## src/rtl/bulk_frame_pkg.sv

```systemverilog
// bulk_frame_pkg: shared types and constants for the bulk_tx framer.
//   frame_state_e   : serializer state encoding
//   HEADER_DEFAULT  : frame start byte
//   BYTES_PER_FRAME : header + address + data bytes + checksum
package bulk_frame_pkg;

  typedef enum logic [2:0] {
    IDLE,
    HDR,
    ADDR,
    DATA,
    SUM
  } frame_state_e;

  localparam logic [7:0] HEADER_DEFAULT     = 8'hA5;
  localparam int         DATA_WIDTH_DEFAULT = 32;
  localparam int         BYTES_PER_FRAME    = 2 + DATA_WIDTH_DEFAULT / 8 + 1;

endpackage

```

## src/rtl/w_busif.sv

```systemverilog
// w_busif: write-bus handshake carrying one {addr, data} update word.
//   data, addr, valid : driven by master
//   ready             : driven by slave
interface w_busif #(
  parameter int DATA_WIDTH = 32,
  parameter int ADDR_WIDTH = 8
);
  logic [DATA_WIDTH-1:0] data;
  logic [ADDR_WIDTH-1:0] addr;
  logic                  valid;
  logic                  ready;

  modport master (output data, output addr, output valid, input ready);
  modport slave  (input data, input addr, input valid, output ready);
endinterface

```

## src/rtl/sync_fifo.sv

```systemverilog
// sync_fifo: single-clock FIFO, show-ahead read (rdata is the head entry).
//   clk, rstn     : clock, synchronous active-low reset
//   push, wdata   : write strobe and word
//   pop, rdata    : read strobe and head word
//   full, empty   : occupancy flags
//   count         : entries held
module sync_fifo #(
  parameter int WIDTH = 40,
  parameter int DEPTH = 8
) (
  input  logic                     clk,
  input  logic                     rstn,
  input  logic                     push,
  input  logic [WIDTH-1:0]         wdata,
  input  logic                     pop,
  output logic [WIDTH-1:0]         rdata,
  output logic                     full,
  output logic                     empty,
  output logic [$clog2(DEPTH):0]   count
);
  localparam int AW = $clog2(DEPTH);

  logic [WIDTH-1:0] mem [DEPTH];
  logic [AW-1:0]    wr_ptr;
  logic [AW-1:0]    rd_ptr;

  always_ff @(posedge clk) begin
    if (!rstn) begin
      wr_ptr <= '0;
      rd_ptr <= '0;
      count  <= '0;
    end else begin
      if (push) wr_ptr <= wr_ptr + 1'b1;
      if (pop)  rd_ptr <= rd_ptr + 1'b1;
      count <= count + (AW+1)'(push) - (AW+1)'(pop);
    end
  end

  // Storage needs no reset; only the pointers define validity.
  always_ff @(posedge clk) begin
    if (push) mem[wr_ptr] <= wdata;
  end

  assign rdata = mem[rd_ptr];
  assign full  = (count == (AW+1)'(DEPTH));
  assign empty = (count == '0);
endmodule

```

## src/rtl/bulk_tx_framer.sv

```systemverilog
// bulk_tx_framer: buffers {addr, data} update words and serializes each into
// a frame  HEADER, addr, data MSB-first, XOR(addr, data bytes)  for a UART
// byte transmitter.
//   clk, rstn          : clock, synchronous active-low reset
//   bulk_in (slave)    : update word input with valid/ready
//   tx_data, tx_valid  : byte to transmitter, held until tx_ready
//   tx_ready           : transmitter accepts byte
//   busy               : words queued or frame in progress
//   frame_cnt          : completed frames, wrapping
module bulk_tx_framer
  import bulk_frame_pkg::*;
#(
  parameter int         DATA_WIDTH = 32,
  parameter int         ADDR_WIDTH = 8,
  parameter int         FIFO_DEPTH = 8,
  parameter logic [7:0] HEADER     = HEADER_DEFAULT
) (
  input  logic        clk,
  input  logic        rstn,
  w_busif.slave       bulk_in,
  output logic [7:0]  tx_data,
  output logic        tx_valid,
  input  logic        tx_ready,
  output logic        busy,
  output logic [15:0] frame_cnt
);
  localparam int NB   = DATA_WIDTH / 8;
  localparam int IDXW = (NB > 1) ? $clog2(NB) : 1;
  localparam int CW   = $clog2(FIFO_DEPTH) + 1;
  localparam int FW   = ADDR_WIDTH + DATA_WIDTH;

  frame_state_e          state, state_n;
  logic [7:0]            tx_data_n, chk, chk_n;
  logic                  tx_valid_n, busy_n, ready_q;
  logic [IDXW-1:0]       idx, idx_n;
  logic [ADDR_WIDTH-1:0] frame_addr, frame_addr_n;
  logic [DATA_WIDTH-1:0] frame_data, frame_data_n;
  logic [15:0]           frame_cnt_n;

  logic                  push, pop, full, empty;
  logic [FW-1:0]         head;
  logic [CW-1:0]         count, count_nxt;

  // full is redundant with ready_q but guards against an early push.
  assign push = bulk_in.valid & ready_q & ~full;
  assign bulk_in.ready = ready_q;

  sync_fifo #(.WIDTH(FW), .DEPTH(FIFO_DEPTH)) u_fifo (
    .clk   (clk),
    .rstn  (rstn),
    .push  (push),
    .wdata ({bulk_in.addr, bulk_in.data}),
    .pop   (pop),
    .rdata (head),
    .full  (full),
    .empty (empty),
    .count (count)
  );

  assign count_nxt = count + CW'(push) - CW'(pop);

  function automatic logic [7:0] data_byte(input logic [DATA_WIDTH-1:0] d,
                                           input logic [IDXW-1:0] i);
    logic [DATA_WIDTH-1:0] s;
    s = d << (8 * i);
    return s[DATA_WIDTH-1 -: 8];
  endfunction

  always_comb begin
    state_n      = state;
    tx_data_n    = tx_data;
    tx_valid_n   = tx_valid;
    chk_n        = chk;
    idx_n        = idx;
    frame_addr_n = frame_addr;
    frame_data_n = frame_data;
    frame_cnt_n  = frame_cnt;
    pop          = 1'b0;
    unique case (state)
      IDLE: begin
        if (!empty) begin
          pop          = 1'b1;
          frame_addr_n = head[FW-1 -: ADDR_WIDTH];
          frame_data_n = head[DATA_WIDTH-1:0];
          chk_n        = '0;
          tx_data_n    = HEADER;
          tx_valid_n   = 1'b1;
          state_n      = HDR;
        end
      end
      HDR: if (tx_ready) begin
        tx_data_n = frame_addr;
        chk_n     = chk ^ frame_addr;
        state_n   = ADDR;
      end
      ADDR: if (tx_ready) begin
        tx_data_n = data_byte(frame_data, '0);
        chk_n     = chk ^ data_byte(frame_data, '0);
        idx_n     = '0;
        state_n   = DATA;
      end
      DATA: if (tx_ready) begin
        if (idx != IDXW'(NB - 1)) begin
          idx_n     = idx + 1'b1;
          tx_data_n = data_byte(frame_data, idx + 1'b1);
          chk_n     = chk ^ data_byte(frame_data, idx + 1'b1);
        end else begin
          // chk already folds in the byte currently on the line
          tx_data_n = chk;
          state_n   = SUM;
        end
      end
      SUM: if (tx_ready) begin
        frame_cnt_n = frame_cnt + 1'b1;
        if (!empty) begin
          pop          = 1'b1;
          frame_addr_n = head[FW-1 -: ADDR_WIDTH];
          frame_data_n = head[DATA_WIDTH-1:0];
          chk_n        = '0;
          tx_data_n    = HEADER;
          state_n      = HDR;
        end else begin
          tx_valid_n = 1'b0;
          state_n    = IDLE;
        end
      end
      default: state_n = IDLE;
    endcase
    busy_n = (count_nxt != '0) || (state_n != IDLE);
  end

  always_ff @(posedge clk) begin
    if (!rstn) begin
      state      <= IDLE;
      tx_data    <= '0;
      tx_valid   <= 1'b0;
      chk        <= '0;
      idx        <= '0;
      frame_addr <= '0;
      frame_data <= '0;
      frame_cnt  <= '0;
      busy       <= 1'b0;
      ready_q    <= 1'b0;
    end else begin
      state      <= state_n;
      tx_data    <= tx_data_n;
      tx_valid   <= tx_valid_n;
      chk        <= chk_n;
      idx        <= idx_n;
      frame_addr <= frame_addr_n;
      frame_data <= frame_data_n;
      frame_cnt  <= frame_cnt_n;
      busy       <= busy_n;
      ready_q    <= (count_nxt != CW'(FIFO_DEPTH));
    end
  end
endmodule

```

## src/flat_wrapper.sv

```systemverilog
// flat-port wrapper written by rule: the top's interface ports become plain ports
module bulk_tx_framer_flat import bulk_frame_pkg::*;
#(
  parameter int         DATA_WIDTH = 32,
  parameter int         ADDR_WIDTH = 8,
  parameter int         FIFO_DEPTH = 8,
  parameter logic [7:0] HEADER     = HEADER_DEFAULT
)
  (clk, rstn, tx_data, tx_valid, tx_ready, busy, frame_cnt, bulk_in_data, bulk_in_addr, bulk_in_valid, bulk_in_ready);
  w_busif #(.DATA_WIDTH(DATA_WIDTH), .ADDR_WIDTH(ADDR_WIDTH)) bulk_in_i ();
  input  logic clk;
  input  logic rstn;
  output logic [7:0] tx_data;
  output logic tx_valid;
  input  logic tx_ready;
  output logic busy;
  output logic [15:0] frame_cnt;
  input wire logic [$bits(bulk_in_i.data)-1:0] bulk_in_data;
  input wire logic [$bits(bulk_in_i.addr)-1:0] bulk_in_addr;
  input wire logic [$bits(bulk_in_i.valid)-1:0] bulk_in_valid;
  output wire logic [$bits(bulk_in_i.ready)-1:0] bulk_in_ready;
  assign bulk_in_i.data = bulk_in_data;
  assign bulk_in_i.addr = bulk_in_addr;
  assign bulk_in_i.valid = bulk_in_valid;
  assign bulk_in_ready = bulk_in_i.ready;
  bulk_tx_framer #(.DATA_WIDTH(DATA_WIDTH), .ADDR_WIDTH(ADDR_WIDTH), .FIFO_DEPTH(FIFO_DEPTH), .HEADER(HEADER)) u_core (.clk(clk), .rstn(rstn), .bulk_in(bulk_in_i), .tx_data(tx_data), .tx_valid(tx_valid), .tx_ready(tx_ready), .busy(busy), .frame_cnt(frame_cnt));
endmodule
```

## config.mk

```make
export PLATFORM = asap7
export DESIGN_NAME = bulk_tx_framer_flat
export DESIGN_NICKNAME = d
export VERILOG_FILES = /design/src/rtl/bulk_frame_pkg.sv /design/src/rtl/w_busif.sv /design/src/rtl/sync_fifo.sv /design/src/rtl/bulk_tx_framer.sv /design/src/flat_wrapper.sv
export SDC_FILE = /design/constraint.sdc
export NUM_CORES = 1
export LEC_CHECK = 0
export BUFFER_PORTS_ARGS = -buffer_cell BUFx2_ASAP7_75t_R
export CORE_AREA = 1 1 28.7 28.9
export CORNER = BC
export DETAILED_ROUTE_END_ITERATION = 8
export DIE_AREA = 0 0 29.7 29.9
export PLACE_DENSITY_LB_ADDON = 0.05
export SLEW_MARGIN = 5
export SYNTH_ARGS = -nofsm -noshare
export SYNTH_HDL_FRONTEND = slang
export SYNTH_HIERARCHICAL = 1
export SYNTH_MINIMUM_KEEP_SIZE = 0
export SYNTH_SLANG_ARGS = --single-unit
export TNS_END_PERCENT = 10
```

## constraint.sdc

```tcl
# times in ps, capacitances in fF
create_clock -name clk -period 570 [get_ports clk]
set_clock_uncertainty 15 [all_clocks]
set_input_delay 57 -clock clk [delete_from_list [all_inputs] [get_ports clk]]
set_output_delay 57 -clock clk [all_outputs]
set_load 0.5 [all_outputs]
```

==> results.toml <==
[status]
status = "finished, final reports clean"

[floorplan]
core_sq_um = 768.9
die_area_sq_um = 888.0
start_util = 0.3654
die_h_microns = 29.90
rows = 103
io_pins = 71
fp.dieW_microns = 29.70

[timing]
fin_ws_ps = 154.5
max_slew_margin = 0.2387
rsz0062_at_grt = "no"
hold_violations = 0
finalCritPeriodShare = 0.7290
final_max_slew_viol_count = 0
fmax_ghz = 2.407
setup_violations = 0
worstMarginPinSlew_ps = 243.6
setup_tns_ps = 0
fin_crit_ps = 415.5
hold_ws_ps = 4.509

[critical_path]
reg2reg_to = "u_core/u_fifo/mem[6][14]"
r2r_start = "u_core/u_fifo/count[3]"
ff2ff_path_depth = 8
reg2reg_slack_ps = 154
critPathKind = "flop to flop"
cp.arrival_ps = 467
critPathRequiredTime_ps = 622
cp_max_fo = 50
crit_path_end_kind = "flop"
cp-start-kind = "flop"

[pwr]
clockPowerShare = 0.203
p_comb_frac = 0.394
p_sw_mw = 1.450
ir_drop_mv = 4.266
p_leak_nw = 193.4
p_int_mw = 3.130
swShare = 0.3166
powerDensity_nw_per_um2 = 15360
seqPwrFrac = 0.402

[synthesis]
synth_cells = 2184
ys_ff_latch = 413
synth.area.top_cells = "DFFHQNx1 43%, AO21x1 12%, NOR2x1 9.1%, OA211x2 7.7%, NAND2x1 5.4%"
yosysMostFrequentCell = "DFFHQNx1"
synth_top_area_frac = 0.4287
ys_warn_count = 34
synth_top_area_cell = "DFFHQNx1"
synth_common_cells = "413 x DFFHQNx1, 384 x AO21x1, 291 x NOR2x1, 186 x OA211x2, 182 x INVx1"
async_flop_share = 0
synth_seq_area_share = 0.4287
syn-num-nets = 2229
synthFlopType = "DFFHQNx1"
ys_types = 40
syn_area_per_cell_sq_um = 0.1286
synth.cell_area_sq_um = 280.9

[routing]
postRouteAntennaNets = 0
wl_per_cell_microns = 2.612
routed_wl_mm = 6.529
drt_iter0_markers = 393
drc_errors = 0
via_per_inst = 7.463
vias = 18660
firstDrtPassIters = 4

[clock_network]
cts.sinks = 413
clock_path_buffers = 3
numCtsBuffers = 24
clk_latency_ps = 74
htreeDepth = 1
path_clk_slew_ps = 15
cts_tree = "built"
cts_root_buffer = "BUFx8"
ctsResizeCount = 0

[layout]
final_nets = 2270
drive_gt1_frac = 0.2658
syn_to_final_growth_pct = 6.155
diodes = 0
fin_area_sq_um = 298.2
n_fill_cell = 3797

[min_path]
hp-class = "primary input to flop"
hold_depth = 4
min_to = "u_core/u_fifo/mem[7][13]"
min_from = "bulk_in_data[13]"

[place]
placed_cell_area_sq_um = 280.9
gp_congestion = 0.5535
numPortBuffers = 70
place.detailed.hpwl_mm = 3.907
post-place-ws_ps = 164.1

[grt]
grt_pass1_wl_mm = 9.613
grt_use_total = 0.08545
grt_pass1_vias = 16460
grt_max_degree = 79
globalRouteOverflowTotal = 0

[flow_run]
maxCapViolations = 0
[worst max-delay path, stage by stage (launching register included)]
cell	delay [ps]
DFFHQNx1	40
INVx1	19
AND4x1	16
INVx1	6
AND3x1	88
AND4x2	91
BUFx6f	34
NOR2x1	18
AO21x1	19
[power groups by stage]
stage / combinational [mW] / clock, mW / sequential (mW)
after global routing: 1.89 / 0.977 / 1.86
after CTS: 1.81 / 0.948 / 1.84
after detailed placement: 1.79 / 0 / 1.88
after global placement: 1.79 / 0 / 1.88
final: 1.81 / 0.931 / 1.84
after floorplan: 1.65 / 0 / 1.83
[worst max path at each step]
| stage | to | cells past startpoint | start | slack, ps |
|---|---|---|---|---|
| 3_5_place_dp | u_core/u_fifo/mem[6][14] | 8 | u_core/u_fifo/count[3] | 164 |
| 6_report | u_core/u_fifo/mem[6][14] | 8 | u_core/u_fifo/count[3] | 154 |
| 3_3_place_gp | u_core/u_fifo/mem[6][14] | 8 | u_core/u_fifo/count[3] | 168 |
| 2_1_floorplan | u_core/u_fifo/count[2] | 13 | u_core/u_fifo/count[3] | 272 |
| 5_1_grt | u_core/u_fifo/mem[6][18] | 8 | u_core/u_fifo/count[3] | 137 |
| 4_1_cts | u_core/u_fifo/mem[6][14] | 8 | u_core/u_fifo/count[3] | 164 |
[stage by stage]
stage / cells / util / total power [mW]
4_1_cts: 2496 / 0.3875 / 4.605
6_report: 2500 / 0.3879 / 4.580
3_3_place_gp: 2368 / 0.3653 / 3.670
3_5_place_dp: 2368 / 0.3653 / 3.674
2_1_floorplan: 2184 / - / 3.484
5_1_grt: 2500 / 0.3879 / 4.728
[cells by family (layout without fill, tap and decap cells)]
| group | count (synthesis) | in the layout | share of synthesized area |
|---|---|---|---|
| AOI/OAI and AO/OA | 701 | 701 | 0.2515 |
| xor gates and xnor gates | 25 | 25 | 0.01432 |
| adders and majority gates | 1 | 1 | 0.0007266 |
| buffers and inverters | 359 | 417 | 0.08672 |
| DFF | 413 | 413 | 0.4287 |
| and+or+nand+nor | 685 | 685 | 0.2180 |
[routing by layer]
| layer | vias up | wire length [microns] | track usage |
|---|---|---|---|
| M1 | 7415 | - | - |
| M2 | 10460 | 3030 | 0.2202 |
| M3 | 709 | 3049 | 0.1708 |
| M4 | 71 | 345 | 0.01345 |
| M5 | 0 | 104 | 0.009944 |
| M6 | 0 | 0 | 0 |
| M7 | - | 0 | 0 |
[area by class of cell]
| cell class | instances | area (sq um) | share of cell area |
|---|---|---|---|
| well taps | 258 | 7.523 | 0.02523 |
| multi-input cells | 1412 | 136.3 | 0.4569 |
| clock inverters | 7 | 0.6415 | 0.002151 |
| clock buffers | 36 | 10.21 | 0.03422 |
| repair buffers | 189 | 14.97 | 0.05021 |
| flip-flops and latches | 413 | 120.5 | 0.4040 |
| inverters | 185 | 8.136 | 0.02728 |
[state kept, by name, indices dropped and copies added (netlist names), named ones only]
register              cells
u_core/u_fifo/mem       320
u_core/frame_data        32
u_core/frame_cnt         16
u_core/chk                8
u_core/frame_addr         8
u_core/tx_data            8
u_core/u_fifo/count       4
u_core/state              3
u_core/u_fifo/rd_ptr      3
u_core/u_fifo/wr_ptr      3
u_core/idx                2
u_core/bulk_in.ready      1
u_core/busy               1
u_core/tx_valid           1
[what timing repair did]
| action | in CTS | in global routing |
|---|---|---|
| endpoints found under the hold margin | 311 | 7 |
| hold buffers | 85 | 4 |
| setup buffers | 0 | 0 |
[placed cells by master (no fill, tap or decap), drive strengths merged, types with 3 or more instances in the layout]
cell / Yosys / layout
XNOR2: 18 / 18
INV: 185 / 192
OAI21: 48 / 48
OR2: 43 / 43
OR4: 6 / 6
NOR2: 292 / 292
XOR2: 7 / 7
AOI21: 4 / 4
DFFHQN: 413 / 413
NAND2: 172 / 172
AO21: 384 / 384
AND3: 23 / 23
OR5: 5 / 5
OA21: 60 / 60
AND2: 27 / 27
BUF: 174 / 225
OAI22: 8 / 8
OA211: 186 / 186
OR3: 64 / 64
AND4: 49 / 49
AND5: 3 / 3
Note: power is estimated with default switching activity, not from simulation.
